==> src/rtl/cnn_pkg.sv <==
// Shared CNN constants and small arithmetic helpers.
//   conv2 geometry : CONV2_DATA_W-bit signed results, CONV2_MAP_W x CONV2_MAP_H per channel
//   pool2 geometry : POOL2_MAP_W x POOL2_MAP_H after 2x2 stride-2 max pooling
//   relu()         : clamps a signed conv2 result to >= 0
//   max2()         : unsigned maximum of two non-negative values
package cnn_pkg;

  localparam int CONV2_DATA_W = 14;
  localparam int CONV2_MAP_W  = 8;
  localparam int CONV2_MAP_H  = 8;
  localparam int POOL2_MAP_W  = 4;
  localparam int POOL2_MAP_H  = 4;

  typedef logic signed [CONV2_DATA_W-1:0] conv2_s_t;
  typedef logic        [CONV2_DATA_W-1:0] conv2_u_t;

  // Negative inputs become zero; zero and positive values pass unchanged.
  function automatic conv2_u_t relu(input conv2_s_t x);
    return x[CONV2_DATA_W-1] ? '0 : conv2_u_t'(x);
  endfunction

  // Operands are ReLU outputs, so an unsigned compare orders them correctly.
  function automatic conv2_u_t max2(input conv2_u_t a, input conv2_u_t b);
    return (a > b) ? a : b;
  endfunction

endpackage

==> src/rtl/pool_line_buf.sv <==
// Register line buffer holding one horizontal-pair maximum per pooling window
// of the current window row.
//   clk     : rising-edge clock
//   wr_en   : write wr_data into entry wr_idx this edge
//   wr_idx  : write entry index
//   wr_data : value to store
//   rd_idx  : read entry index
//   rd_data : combinational read of entry rd_idx
// Contents are not reset: every entry is written on an even row before the
// following odd row reads it.
module pool_line_buf #(
  parameter int DATA_W = 14,
  parameter int DEPTH  = 4,
  parameter int IDX_W  = 2
) (
  input  logic              clk,
  input  logic              wr_en,
  input  logic [IDX_W-1:0]  wr_idx,
  input  logic [DATA_W-1:0] wr_data,
  input  logic [IDX_W-1:0]  rd_idx,
  output logic [DATA_W-1:0] rd_data
);

  logic [DATA_W-1:0] mem [DEPTH];

  always_ff @(posedge clk) begin
    if (wr_en) mem[wr_idx] <= wr_data;
  end

  assign rd_data = mem[rd_idx];

endmodule

==> src/rtl/conv2_relu_maxpool.sv <==
// ReLU followed by 2x2 stride-2 max pooling over one streamed conv2 feature map.
//   clk        : rising-edge clock
//   rst        : asynchronous active-high reset
//   in_valid   : conv_in carries one pixel this cycle (gaps allowed)
//   conv_in    : signed conv2 result, row-major
//   out_valid  : one-cycle pulse per pooled result, one cycle after the
//                accepting edge of the window's last pixel
//   pool_out   : pooled value (never negative); holds between pulses
//   frame_done : pulses with the last pooled output of a frame
// Handshake: in_valid is a pure qualifier with no ready; out_valid is a pure
// pulse with no backpressure, so the consumer must take every pulse.
// DATA_W is expected to match CONV2_DATA_W, the width of the package helpers.
module conv2_relu_maxpool
  import cnn_pkg::*;
#(
  parameter int DATA_W = CONV2_DATA_W,
  parameter int IMG_W  = CONV2_MAP_W,
  parameter int IMG_H  = CONV2_MAP_H
) (
  input  logic              clk,
  input  logic              rst,
  input  logic              in_valid,
  input  logic [DATA_W-1:0] conv_in,
  output logic              out_valid,
  output logic [DATA_W-1:0] pool_out,
  output logic              frame_done
);

  localparam int CW    = (IMG_W > 1) ? $clog2(IMG_W) : 1;
  localparam int RW    = (IMG_H > 1) ? $clog2(IMG_H) : 1;
  localparam int LB_D  = IMG_W / 2;
  localparam int LB_IW = (LB_D > 1) ? $clog2(LB_D) : 1;

  logic [CW-1:0]     col;
  logic [RW-1:0]     row;
  logic [DATA_W-1:0] pair_reg;
  logic [DATA_W-1:0] r;
  logic [DATA_W-1:0] pm;
  logic [DATA_W-1:0] lb_rd;
  logic [DATA_W-1:0] pooled;
  logic [LB_IW-1:0]  lb_idx;
  logic              lb_wr;
  logic              col_last;
  logic              row_last;

  always_comb begin
    r        = DATA_W'(relu(conv2_s_t'(conv_in)));
    // Horizontal max of the current pair; meaningful on odd columns only.
    pm       = DATA_W'(max2(conv2_u_t'(pair_reg), conv2_u_t'(r)));
    // Vertical max against the pair stored from the even row above.
    pooled   = DATA_W'(max2(conv2_u_t'(lb_rd), conv2_u_t'(pm)));
    lb_idx   = LB_IW'(col >> 1);
    col_last = (col == CW'(IMG_W - 1));
    row_last = (row == RW'(IMG_H - 1));
    lb_wr    = in_valid && !row[0] && col[0];
  end

  // Even rows write and odd rows read, so a given entry never sees a read and
  // a write in the same cycle; sharing one index for both ports is safe.
  pool_line_buf #(
    .DATA_W (DATA_W),
    .DEPTH  (LB_D),
    .IDX_W  (LB_IW)
  ) u_line_buf (
    .clk     (clk),
    .wr_en   (lb_wr),
    .wr_idx  (lb_idx),
    .wr_data (pm),
    .rd_idx  (lb_idx),
    .rd_data (lb_rd)
  );

  always_ff @(posedge clk or posedge rst) begin
    if (rst) begin
      col        <= '0;
      row        <= '0;
      pair_reg   <= '0;
      out_valid  <= 1'b0;
      pool_out   <= '0;
      frame_done <= 1'b0;
    end else begin
      out_valid  <= 1'b0;
      frame_done <= 1'b0;
      if (in_valid) begin
        if (!col[0]) pair_reg <= r;
        if (col_last) begin
          col <= '0;
          row <= row_last ? '0 : row + RW'(1);
        end else begin
          col <= col + CW'(1);
        end
        if (row[0] && col[0]) begin
          pool_out   <= pooled;
          out_valid  <= 1'b1;
          frame_done <= row_last && col_last;
        end
      end
    end
  end

endmodule

==> config.mk <==
export PLATFORM = asap7
export DESIGN_NAME = conv2_relu_maxpool
export DESIGN_NICKNAME = d
export VERILOG_FILES = /design/src/rtl/cnn_pkg.sv /design/src/rtl/pool_line_buf.sv /design/src/rtl/conv2_relu_maxpool.sv
export SDC_FILE = /design/constraint.sdc
export NUM_CORES = 1
export LEC_CHECK = 0
export BUFFER_PORTS_ARGS = -buffer_cell BUFx4_ASAP7_75t_R
export CAP_MARGIN = 20
export CORE_ASPECT_RATIO = 0.8
export CORE_MARGIN = 3
export CORE_UTILIZATION = 62
export CORNER = BC
export DETAILED_ROUTE_END_ITERATION = 7
export GPL_ROUTABILITY_DRIVEN = 0
export PLACE_DENSITY = 0.81
export REMOVE_ABC_BUFFERS = 1
export SYNTH_ARGS = -nofsm -noshare
export SYNTH_HDL_FRONTEND = slang
export SYNTH_HIERARCHICAL = 1
export SYNTH_MINIMUM_KEEP_SIZE = 0
export SYNTH_SLANG_ARGS = --single-unit
export TNS_END_PERCENT = 1
==> constraint.sdc <==
# times in ps, capacitances in fF
create_clock -name clk -period 500 [get_ports clk]
set_input_delay 50 -clock clk [delete_from_list [all_inputs] [get_ports clk]]
set_output_delay 50 -clock clk [all_outputs]
set_load 5 [all_outputs]
After elaboration in Yosys (flattened, before gate mapping)
Memory sizes are Yosys's and may differ from the RTL's.
Index checks and enable logic that the tools add are counted.
Word-level totals
  flip-flop bits (word level): 36
  bits in writable memories: 56
  input bits: 17
  output and inout port bits: 16
  logic and storage cells: 33
  memories kept: 1
Operators by class
  add/subtract/negate cells: 2
  order comparisons: 2
  equality and inequality tests: 2
  muxes and demuxes: 11
  bitwise logic cells: 1
  reductions and logical operators: 8
Memory list
  u_line_buf.mem: depth 4, bits a word 14, rd ports 1, clocked after Yosys merged registers in 0, wr ports 1, RTL line pool_line_buf.sv:24  | logic [DATA_W-1:0] mem [DEPTH];
Operator list (count)
  2-to-1 mux 14 bit: 2
  > comparator 14 x 13 -> 1 bit: 1
  > comparator 14 bit: 1
  2-to-1 mux 13 bit: 1
  adder 3 x 1 -> 3 bit (second input constant): 2
  == test 3 bit (second input constant): 2
  2-to-1 mux 1 bit: 6
  2-to-1 mux 3 bit: 2
  AND reduction 2 bit: 3
  logical AND 1 bit: 4
  logical NOT 1 bit: 1
  NOT 1 bit: 1

Depth between registers and ports, before layout
Gate-level depths: netlist of run 1.
  depth after elaboration: 5
  gate-level depth with buffers: 18
  depth with buffers taken out: 14

Hierarchy
Netlist of run 1, hierarchy kept.
By module, submodules not included
  conv2_relu_maxpool: instances 1, cells each 371, area each 46.000 µm², sequential area each 13.268 µm²
  pool_line_buf: instances 1, cells each 315, area each 38.724 µm², sequential area each 16.330 µm²

Least setup slack after synthesis of run 1
Ideal clock, no wire load.
  kind: reg-to-reg
  from: register pair_reg[9]
  to: register pool_out[11]
  setup time: 15.5 ps
  data arrival time: 426.7 ps
  required time: 484.5 ps
  path slack: 57.9 ps
  stages on the path, launching flop included: 19
  path buffers: 5
  period minus slack after synthesis: 442.1 ps
  path through: DFFASRHQNx1 > BUFx6f > XNOR2x1 > OR4x1 > AO32x1 > OR4x2 > AO22x2 > BUFx6f > OR3x1 > OA211x2 > BUFx6f > XNOR2x1 > OR4x1 > OA33x2 > AO33x2 > BUFx6f > BUFx12f > OA211x2 > OAI22x1
On the way
  longest elaborated chain between the ends: 4
Ends and longest elaborated chain
  start: declaration: RTL line conv2_relu_maxpool.sv:36  | logic [DATA_W-1:0] pair_reg;
  start signal: assignment: RTL line conv2_relu_maxpool.sv:85  | if (!col[0]) pair_reg <= r;
  > comparator 14 x 13 -> 1 bit: RTL line cnn_pkg.sv:24  | return (a > b) ? a : b;
  2-to-1 mux 14 bit: RTL line cnn_pkg.sv:24
  named net pm[4]: RTL line conv2_relu_maxpool.sv:38  | logic [DATA_W-1:0] pm;
  > comparator 14 bit: RTL line cnn_pkg.sv:24
  2-to-1 mux 14 bit: RTL line cnn_pkg.sv:24
  end signal: assignment: RTL line conv2_relu_maxpool.sv:93  | pool_out <= pooled;
  end: declaration: RTL line conv2_relu_maxpool.sv:25  | output logic [DATA_W-1:0] pool_out,
The timed path passes the listed nets, and every way through them passes these cells.
A chain may end at the register's enable or synchronous reset.

Worst setup path after layout of run 1
  from: register pair_reg[9]
  to: register pool_out[8]
On the way
  longest elaborated chain between the ends: 4
Ends and longest elaborated chain (RTL line)
  > comparator 14 x 13 -> 1 bit: cnn_pkg.sv:24
  2-to-1 mux 14 bit (*): cnn_pkg.sv:24
  > comparator 14 bit: cnn_pkg.sv:24
  2-to-1 mux 14 bit (*): cnn_pkg.sv:24
Every way passes the cells marked *; elsewhere a longest branch is shown, timed or not.

==> metrics.md, run 1 <==
| Metric | Value |
|---|---|
| N_diodes | `0` |
| GRT Max-Usage Layer | `M2` |
| Vias | `6334` |
| Die ar. | `314 um^2` |
| GR Util M2 | `approximately 17%` |
| CTS tree | `done` |
| RSZ-0062 raised after global routing | `no` |
| Critical path required time | `538 ps` |
| Max FFs per register | `56` |
| Clock buffer depth | `2` |
| Post-synth cell types | `45` |
| Routed len/inst | `2.19 um` |
| Sequential share of the synthesized area | `approximately a third` |
| Die width | `around 19 um` |
| # IOs | `33` |
| CP Class | `flop to flop` |
| Mean post-synth cell area | `roughly 0.12 um^2` |
| M3 GRT Util | `between 10% and 20%` |
| Worst clock skew | `between 3 and 4 ps` |
| Footprint of the multi-input gates | `46.1 um^2` |
| Outcome | `finished, final reports clean` |
| Drt first-iter violations | `~150` |
| Setup ws final | `approximately 28 ps` |
| Post-DRT Antenna Nets | `0` |
| Pre-CTS WS | `14.9 ps` |
| Post-CTS Setup Bufs | `0` |
| Mapped Area | `84.7 um^2` |
| Placed Area | `about 90 um^2` |
| Startpoint types | `flop` |
| Detailed Route WL | `~1800 um` |
| Core ar. | `~130 um^2` |
| Global-route M4 utilization | `around 2.5%` |
| Sequential Area | `29.6 um^2` |
| Via density | `a little under 8` |
| FMAX | `roughly 2.1 GHz` |
| # setup viols final | `0` |
| Slew headroom | `40.8%` |
| Post-synth top area cell | `DFFHQNx1` |
| Compound-Gate Fraction of Synth Area | `approximately 28%` |
| CP max FO | `14` |
| Leakage | `50.7 nW` |
| Top cells by area, synth | `DFFHQNx1 (19%), DFFASRHQNx1 (16%), OA21x2 (8.4%)` |
| Worst EP arrival | `between 500 and 600 ps` |
| GRT overflow | `0` |
| # H-tree levels | `3` |
| Adder-cell share of the synthesized area | `0.310%` |
| 1st-pass router iterations | `4` |
| Final hold vios | `0` |
| VDD IR-drop max | `6.92 mV` |
| Largest net degree at the start of global routing | `46` |
| Power Total | `approximately 2.2 mW` |
| Rows | `37` |
| Critical path's slowest cell | `DFFASRHQNx1` |
| IO buf count | `32` |
| Drc violations | `0` |
| XOR/XNOR Fraction of Synth Area | `between 3 and 4%` |
| Post-synthesis register bit count | `just over 90` |
| Cells after Synth | `between 600 and 700` |
| Total Routing Usage GR | `under 10%` |
| First-pass GRT wire length | `between 2000 and 3000 um` |
| Post-layout min period | `472 ps` |
| Top FF cell, synth | `DFFHQNx1` |
| Share of post-route cells with drive strength above 1 | `~30%` |
| Resized cells post-CTS | `0` |
| Initial core utilization | `~65%` |
| Crit-path max cell delay | `about 65 ps` |
| CP Capture Type | `flop` |
| PwrDens | `24200 nW/um^2` |
| Clk sinks | `91` |
| Largest family of logic cells by synthesized area | `compound AO/OA/AOI/OAI gates` |
| YS warnings | `33` |
| Post-layout instance area | `between 90 and 100 um^2` |
| Detailed placement HPWL | `1310 um` |
| Filler instances | `a little over 700` |
| Worst-Margin Slew | `~190 ps` |
| Slew Limit Fails | `0` |
| Hold-fix buffers at CTS | `0` |
| Worst-path cell chain | `XNOR2x1, OR4x1, AO32x1, OR4x2, AO22x2, OR3x1, OA211x2, XNOR2x1, OR4x1, OA33x2, AO33x2, BUFx6f, OA21x2, AOI22x1` |
| Post-layout util | `69.8%` |
| Final period util | `a little over nine tenths` |
| Hold Crit Class | `primary input to flop` |
| CTS root buf | `BUFx4` |
| Syn-to-layout area delta | `7.06%` |
| Die height | `16.5 um` |
| Area fraction of the dominant cell type after synthesis | `between 15 and 20%` |
| Clock-pin slew on the worst setup and hold paths | `roughly 21 ps` |
| Vias in the first global route | `5523` |
| Latest clock arrival within the worst-skew pair | `just over 50 ps` |
| Ys async rst share | `between 30% and 40%` |
| Num CTS Buffers | `9` |
| Simple-Gate Fraction of Synth Area | `~22%` |
| Max Cap Viol | `0` |
| Nets | `~750` |
-- where the power goes --
| group | leakage [nW] | internal [mW] | switching [mW] | total [mW] |
|---|---|---|---|---|
| clock network | 1.22 | 0.0661 | 0.0966 | 0.163 |
| logic | 36.8 | 0.677 | 0.759 | 1.44 |
| registers | 12.7 | 0.500 | 0.0961 | 0.596 |
-- per-stage QoR --
| step | setup TNS, ps | hold WS, ps | instances |
|---|---|---|---|
| 2_1_floorplan | -873 | 37.2 | 680 |
| 3_3_place_gp | 0 | 38.7 | 798 |
| 3_5_place_dp | 0 | 39.0 | 798 |
| 4_1_cts | 0 | 21.9 | 814 |
| 5_1_grt | 0 | 20.5 | 815 |
| 6_report | 0 | 23.8 | 815 |
-- final timing paths --
path,startpoint,slack [ps],to,cells after the start
max,pair_reg[9],28,pool_out[8],14
min,in_valid,24,col[0],2
max reg2reg,pair_reg[9],28,pool_out[8],14
min reg2reg,pool_out[8],39,pool_out[8],1
max in group asynchronous,rst,414,pool_out[1],3
min in group asynchronous,rst,29,frame_done,2
-- cells by family after synthesis --
logic type	count (synthesis)
other	2
flip-flops	91
AO/OA/AOI/OAI	219
XOR/XNOR	20
AND/OR/NAND/NOR	203
buffers and inverters	149
adder cells (fa/ha/maj)	2
-- critical path, delay by kind of cell (launching register included) --
family / cells / cell delay [ps]
buffers and inverters: 1 / 25
flip-flops: 1 / 65
AO/OA/AOI/OAI: 7 / 201
AND/OR/NAND/NOR: 4 / 118
XOR/XNOR: 2 / 44
-- synthesized netlist by cell type, drive strengths merged (5+ instances only) --
master,count
AND3,26
NAND3,5
DFFHQN,56
OR2,7
NAND2,54
AO32,5
AO22,12
NOR2,28
OA21,70
AOI22,5
OAI21,8
OR3,25
AND4,15
DFFASRHQN,35
AND2,14
BUF,43
XOR2,6
XNOR2,14
OR4,24
AOI21,6
AO21,71
OA211,26
INV,106
-- per-layer routing --
metal | part of all wire, % | routed length (um) | vias up
M1 | - | - | 2410
M2 | 38 | 686 | 3440
M3 | 46 | 814 | 455
M4 | 13 | 235 | 29
M5 | 2.6 | 46 | 0
M6 | 0 | 0 | 0
M7 | 0 | 0 | -
-- layout make-up --
cell class                      instances  share of cell area [%]
Timing Repair Buffer                   45                    5.24
Multi-Input combinational cell        444                    50.9
Tap cell                               74                    2.38
Clock buffer                           13                    1.49
Sequential cell                        91                    32.6
Inverter                              106                    5.19
Tie cell                               39                    1.88
Clock inverter                          3                   0.305
-- cell usage in the layout (no fill, tap or decap), types with 3 or more instances in the layout --
cell type and n:
AO211x2 3, OR4x1 23, AOI21x1 6, AO22x1 11
XNOR2x2 10, TIELOx1 4, OA211x2 26, OA21x2 70
TIEHIx1 35, XNOR2x1 4, AND3x1 26, NAND2x1 53
AO32x1 5, NOR2x1 28, OR3x1 25, INVx2 6
OAI22x1 4, DFFHQNx1 56, XOR2x2 6, BUFx3 9
AOI22x1 5, AND4x1 15, OR5x1 4, AO21x1 63
BUFx4 41, INVx1 101, AND2x2 14, OR2x2 7
AO21x2 8, DFFASRHQNx1 35, BUFx6f 3, NAND3x1 5
OAI21x1 8
No activity file was read; power rests on OpenSTA's default activity.
==> run 2: changes to the inputs <==
Clock period 500 ps to 446 ps, I/O delays scaled along.
==> run 2 against run 1 <==
Effect of this change: fmax is 7.1% higher; largest cell class unchanged; largest power group unchanged; sequential power grew 11%; power up 17%; hold slack lost 5.1 ps.
==> metrics.md, run 2 (same netlist as run 1, synthesis figures left out) <==
| Metric | Value |
|---|---|
| First-pass GRT wire length | `2840 um (+1.1%)` |
| CP Capture Type | `flop` |
| CTS tree | `done` |
| Outcome | `finished, final reports clean` |
| Reg2reg end | `pool_out[8]` |
| Post-CTS Setup Bufs | `0 (unchanged)` |
| CTS root buf | `BUFx4` |
| CP max FO | `14 (unchanged)` |
| Hold Crit Class | `primary input to flop` |
| Critical path required time | `483 ps (-55 ps)` |
| N_diodes | `0 (unchanged)` |
| Pre-CTS WS | `-0.0340 ps (-14.9 ps)` |
| Commonest non-fill, non-tap cell in the layout | `INVx1` |
| CP Class | `flop to flop` |
| Total Routing Usage GR | `6.87% (+0.060 points)` |
| Die width | `19.1 um (unchanged)` |
| # H-tree levels | `3 (unchanged)` |
| Worst hold start | `in_valid` |
| Largest net degree at the start of global routing | `46 (unchanged)` |
| Slew Limit Fails | `0 (unchanged)` |
| R2R Setup Slk | `6 ps (-23 ps)` |
| Vias | `6458 (+2.0%)` |
| Max FFs per register | `56 (unchanged)` |
| # setup viols final | `0 (unchanged)` |
| Placed Area | `90.3 um^2 (+1.7%)` |
| Core ar. | `130 um^2 (unchanged)` |
| Setup ws final | `5.55 ps (-22.7 ps)` |
| R2R cell count | `14 (unchanged)` |
| Final hold vios | `0 (unchanged)` |
| Resized cells post-CTS | `0 (unchanged)` |
| Initial core utilization | `65.2% (unchanged)` |
| Routed len/inst | `2.20 um (+0.72%)` |
| Worst clock skew | `4.33 ps (+0.474 ps)` |
| Detailed placement HPWL | `1330 um (+1.6%)` |
| Final period util | `98.8% (+4.4 points)` |
| Via density | `7.77 (about the same)` |
| GRT overflow | `0 (unchanged)` |
| Drc violations | `0 (unchanged)` |
| Hold Path Stages | `2 (unchanged)` |
| Clk sinks | `91 (unchanged)` |
| Vias in the first global route | `5610 (+1.6%)` |
| Worst-Margin Slew | `195 ps (+5.90 ps)` |
| # IOs | `33 (unchanged)` |
| Post-layout instance area | `92.8 um^2 (+2.3%)` |
| Num CTS Buffers | `9 (unchanged)` |
| Share of post-route cells with drive strength above 1 | `31.3% (+1.5 points)` |
| Startpoint types | `flop` |
| Setup TNS | `0 ps (unchanged)` |
| 1st-pass router iterations | `4 (unchanged)` |
| PwrDens | `27800 nW/um^2 (+15%)` |
| Post-DRT Antenna Nets | `0 (unchanged)` |
| Slew headroom | `39.0% (-1.8 points)` |
| Worst flop-to-flop path startpoint | `pair_reg[9]` |
| Drt first-iter violations | `116 (-22%)` |
| Die ar. | `314 um^2 (unchanged)` |
| VDD IR-drop max | `7.67 mV (+11%)` |
| Commonest non-fill, non-tap cells in the layout | `INVx1 (101), OA21x2 (70), AO21x1 (63), DFFHQNx1 (56), NAND2x1 (53)` |
| Detailed Route WL | `1830 um (+2.7%)` |
| Clock buffer depth | `2 (unchanged)` |
| RSZ-0062 raised after global routing | `no` |
| FMAX | `2.27 GHz (+7.1%)` |
| Syn-to-layout area delta | `9.55%` |
| Clock-pin slew on the worst setup and hold paths | `21 ps (about the same)` |
| Nets | `769 (+2.1%)` |
| Filler instances | `696 (-3.1%)` |
| IO buf count | `32 (unchanged)` |
| Leakage | `52.8 nW (+4.3%)` |
| Hold-fix buffers at CTS | `0 (unchanged)` |
| Max Cap Viol | `0 (unchanged)` |
| Rows | `37 (unchanged)` |
| Latest clock arrival within the worst-skew pair | `50 ps (about the same)` |
| Die height | `16.5 um (unchanged)` |
| Post-layout min period | `440 ps (-31.3 ps)` |
| Hold Crit Endpoint | `col[0]` |
| Worst EP arrival | `478 ps (-32 ps)` |
[run 2: changes by cell type in the layout (fill, tap and decap cells not counted), sizes merged]
cell	change
BUF	+16
[run 2: worst max path at each step]
stage                 from            to  slack, ps  cells past startpoint
2_1_floorplan       col[2]  pool_out[11]       -140                     12
3_3_place_gp   conv_in[13]   pool_out[8]          6                     16
3_5_place_dp   conv_in[13]  pool_out[12]      -0.03                     16
4_1_cts        pair_reg[9]  pool_out[12]         12                     14
5_1_grt        pair_reg[9]  pool_out[12]        0.7                     16
6_report       pair_reg[9]   pool_out[8]          6                     14
[run 2: stage by stage]
stage / hold WS, ps / total power, mW / cells / utilization [%]
final: 18.7 / 2.58 / 831 / 71.4
after global routing: 15.9 / 2.66 / 831 / 71.4
after CTS: 16.7 / 2.56 / 830 / 71.2
after detailed placement: 38.7 / 2.33 / 814 / 69.5
after global placement: 38.8 / 2.31 / 814 / 69.5
after floorplan: 37.2 / 2.06 / 680 / -
[run 2: layout make-up]
type                            instances  area [um^2]  share of cell area (%)
Inverter                              106         4.71                    5.07
Tap cell                               74         2.16                    2.32
Tie cell                               39         1.71                    1.84
Clock buffer                           13         1.94                    2.09
Multi-Input combinational cell        444         46.1                    49.7
Sequential cell                        91         29.6                    31.9
Clock inverter                          3        0.292                   0.314
Timing Repair Buffer                   61         6.27                    6.75
[run 2: routing by layer]
layer	global-route usage (%)	vias to the layer above	wire, um
M3	13.1	487	851
M1	-	2443	-
M4	2.41	38	244
M5	1.50	0	38
M6	0	0	0
M2	16.3	3490	695
M7	0	-	0
[run 2: worst max-delay path, stage by stage, from the launching register on]
cell,delay (ps)
DFFASRHQNx1,58
XNOR2x1,21
OR4x1,27
AO32x1,24
OR4x2,42
OR2x2,28
OA211x2,31
AO21x2,25
XNOR2x2,23
OR4x1,25
OA33x2,31
AO33x2,36
BUFx6f,19
OA21x2,21
AOI22x1,10
[run 2: power breakdown]
group / total [mW] / internal [mW] / switching, mW / leakage [nW]
registers: 0.661 / 0.560 / 0.100 / 12.7
clock network: 0.233 / 0.119 / 0.114 / 1.91
logic: 1.68 / 0.805 / 0.877 / 38.3
total: 2.58 / 1.48 / 1.09 / 52.8
==> run 3: changes to the inputs <==
Settings changed: SYNTH_HIERARCHICAL 1 to default, SYNTH_MINIMUM_KEEP_SIZE 0 to default.
==> run 3 against run 2 <==
Effect of this change: via count decreased by 3.3%; global-route usage decreased by 0.33 points; non-clock buffer count decreased by 10; synthesized cell count decreased by 0.58%; clock skew decreased by 0.56 ps; sequential power decreased by 4.7%; synthesized area about the same; sequential cell count decreased by 5; count of clock-buffer cells in the layout decreased by 3; register-to-register slack improved by 8 ps; critical endpoint is now pool_out[11]; largest cell class unchanged.
==> metrics.md, run 3 <==
| Metric | Value |
|---|---|
| Max FFs per register | `52 (-7.1%)` |
| Core ar. | `130 um^2 (unchanged)` |
| Drc violations | `0 (unchanged)` |
| Clk sinks | `86 (-5.5%)` |
| RSZ-0062 raised after global routing | `no` |
| Startpoint types | `flop` |
| Slew Limit Fails | `0 (unchanged)` |
| FMAX | `2.31 GHz (+1.9%)` |
| Via density | `7.72 (-0.64%)` |
| Detailed Route WL | `1710 um (-6.7%)` |
| Max Cap Viol | `0 (unchanged)` |
| 1st-pass router iterations | `4 (unchanged)` |
| Post-synth top area cell | `DFFHQNx1` |
| Top FF cell, synth | `DFFHQNx1` |
| Num CTS Buffers | `9 (unchanged)` |
| Routed len/inst | `2.11 um (-4.1%)` |
| Post-synth top cells | `NAND2x1 (86), INVx1 (73), AO21x1 (65)` |
| Filler instances | `682 (-2.0%)` |
| Slew headroom | `43.2% (+4.2 points)` |
| Power Total | `2.33 mW (-9.7%)` |
| Worst clock skew | `3.77 ps (-0.561 ps)` |
| Outcome | `finished, final reports clean` |
| Wire length on M2 | `660 um (-5.0%)` |
| Worst Setup SP | `pair_reg[9]` |
| M4 Routed Length | `176 um (-28%)` |
| CTS tree | `done` |
| Share of post-route cells with drive strength above 1 | `34.8% (+3.5 points)` |
| Vias | `6247 (-3.3%)` |
| Post-synth cell types | `45 (unchanged)` |
| Post-CTS Setup Bufs | `0 (unchanged)` |
| Dominant cell by count in the synthesized netlist | `NAND2x1` |
| N_diodes | `0 (unchanged)` |
| Setup TNS | `0 ps (unchanged)` |
| M3 WL | `809 um (-4.9%)` |
| Top cells by area, synth | `DFFHQNx1 (18%), DFFASRHQNx1 (15%), NAND2x1 (8.9%)` |
| Die ar. | `314 um^2 (about the same)` |
| Initial core utilization | `65.2% (about the same)` |
| IO buf count | `31 (-3.1%)` |
| Critical path required time | `483 ps (about the same)` |
| Die height | `16.5 um (about the same)` |
| Syn-to-layout area delta | `8.55%` |
| Hold WS | `17.7 ps (-0.983 ps)` |
| Commonest non-fill, non-tap cell in the layout | `NAND2x1` |
| Clock buffer depth | `2 (unchanged)` |
| VDD IR-drop max | `6.64 mV (-13%)` |
| Largest net degree at the start of global routing | `35 (-24%)` |
| Hold-fix buffers at CTS | `0 (unchanged)` |
| CP Capture Type | `flop` |
| PwrDens | `25300 nW/um^2 (-8.9%)` |
| GRT overflow | `0 (unchanged)` |
| Resized cells post-CTS | `0 (unchanged)` |
| Mean post-synth cell area | `0.124 um^2 (+0.60%)` |
| # H-tree levels | `3 (unchanged)` |
| Drt first-iter violations | `177 (+53%)` |
| Cells after Synth | `682 (-0.58%)` |
| Post-synthesis register bit count | `86 (-5.5%)` |
| # setup viols final | `0 (unchanged)` |
| Area fraction of the dominant cell type after synthesis | `17.9% (-1.4 points)` |
| Nets | `747 (-2.9%)` |
| CP max FO | `13 (-1)` |
| # IOs | `33 (unchanged)` |
| Post-layout min period | `432 ps (-8.37 ps)` |
| Final hold vios | `0 (unchanged)` |
| CP Class | `flop to flop` |
| Die width | `19.1 um (about the same)` |
| Commonest non-fill, non-tap cells in the layout | `NAND2x1 (86), INVx1 (73), AO21x1 (65), OA21x2 (60), DFFHQNx1 (52)` |
| Total Routing Usage GR | `6.54% (-0.33 points)` |
| Worst flop-to-flop path startpoint | `pair_reg[9]` |
| Final period util | `96.9% (-1.9 points)` |
| Hold Crit Class | `primary input to asynchronous set/reset pin` |
| Clock-pin slew on the worst setup and hold paths | `22 ps (about the same)` |
| Post-DRT Antenna Nets | `0 (unchanged)` |
| YS warnings | `1 (-97%)` |
| Latest clock arrival within the worst-skew pair | `50 ps (about the same)` |
| Sequential share of the synthesized area | `33.1% (-1.8 points)` |
| Worst-Margin Slew | `182 ps (-13.6 ps)` |
| CTS root buf | `BUFx4` |
| Mapped Area | `84.7 um^2 (about the same)` |
| First-pass GRT wire length | `2710 um (-4.4%)` |
| Detailed placement HPWL | `1270 um (-4.3%)` |
| Leakage | `53.8 nW (+1.8%)` |
| Rows | `37 (unchanged)` |
| Ys async rst share | `39.5% (+1.1 points)` |
| Worst EP arrival | `470 ps (-8 ps)` |
| Vias in the first global route | `5517 (-1.7%)` |
[run 3: changes by cell type in the layout (fill, tap and decap cells not counted), moves of 10 or more]
cell | before | now
NAND2x1 | 53 | 86
OA211x2 | 26 | 36
INVx1 | 101 | 73
OA21x2 | 70 | 60
OR2x2 | 7 | 36
OR4x1 | 23 | 11
[run 3: logic make-up after synthesis]
kind of cell    Yosys count  share of synthesized area (%)
buf+inv                 121                           8.34
xor+xnor                 15                           2.91
flops                    86                           33.1
simple gates            236                           25.5
other cells               2                          0.103
compound gates          217                           29.2
fa+ha+maj                 5                          0.774
[run 3: worst paths after layout]
path,end,slack [ps],depth (start not counted)
max in group asynchronous,pair_reg[11],373,3
max reg2reg,pool_out[11],14,13
min,pair_reg[2],18,2
max,pool_out[11],14,13
min reg2reg,u_line_buf.mem[3][1],37,1
min in group clk,col[0],18,2
[run 3: area by class of cell]
class	count	area [um^2]	area share (%)
timing repair buffer	51	5.38	5.85
clock buffer	10	0.991	1.08
tap	74	2.16	2.35
clock inverter	6	1.09	1.19
sequential	86	28.1	30.5
tie	35	1.53	1.66
multi-input combinational	473	49.5	53.8
inverter	74	3.25	3.53
[run 3: through the flow]
step                std cells  utilization [%]  setup slack (ps)  area, um^2
CTS                       807             70.4              16.5        91.6
detailed placement        791             68.8              3.29        89.5
global placement          791             68.8              7.87        89.5
finish                    809             70.8              13.9        92.0
floorplan                 668                -             -45.9        82.4
global route              809             70.8              1.31        92.0
[run 3: metal layers]
layer | share of wire (%) | global-route usage (%) | up-vias
M7 | 0 | 0 | -
M5 | 3.6 | 1.87 | 0
M1 | - | - | 2392
M4 | 10 | 1.73 | 45
M6 | 0 | 0 | 0
M2 | 39 | 15.3 | 3416
M3 | 47 | 12.8 | 394
[run 3: power by group]
part           total (mW)  switching, mW  internal, mW  leakage, nW
logic                1.51          0.784         0.730         41.0
registers           0.630          0.102         0.528         11.5
clock network       0.182          0.118        0.0640         1.27
[run 3: worst max-delay path, stage by stage (launching register included)]
cell and delay, ps:
DFFASRHQNx1 54, BUFx3 24, OR5x1 32, AO33x2 32, AO221x2 35, AND3x2 28
BUFx3 24, OA21x2 18, AO21x1 25, OA22x2 22, OA22x2 18, OA21x2 34
AOI21x1 36, OA211x2 30
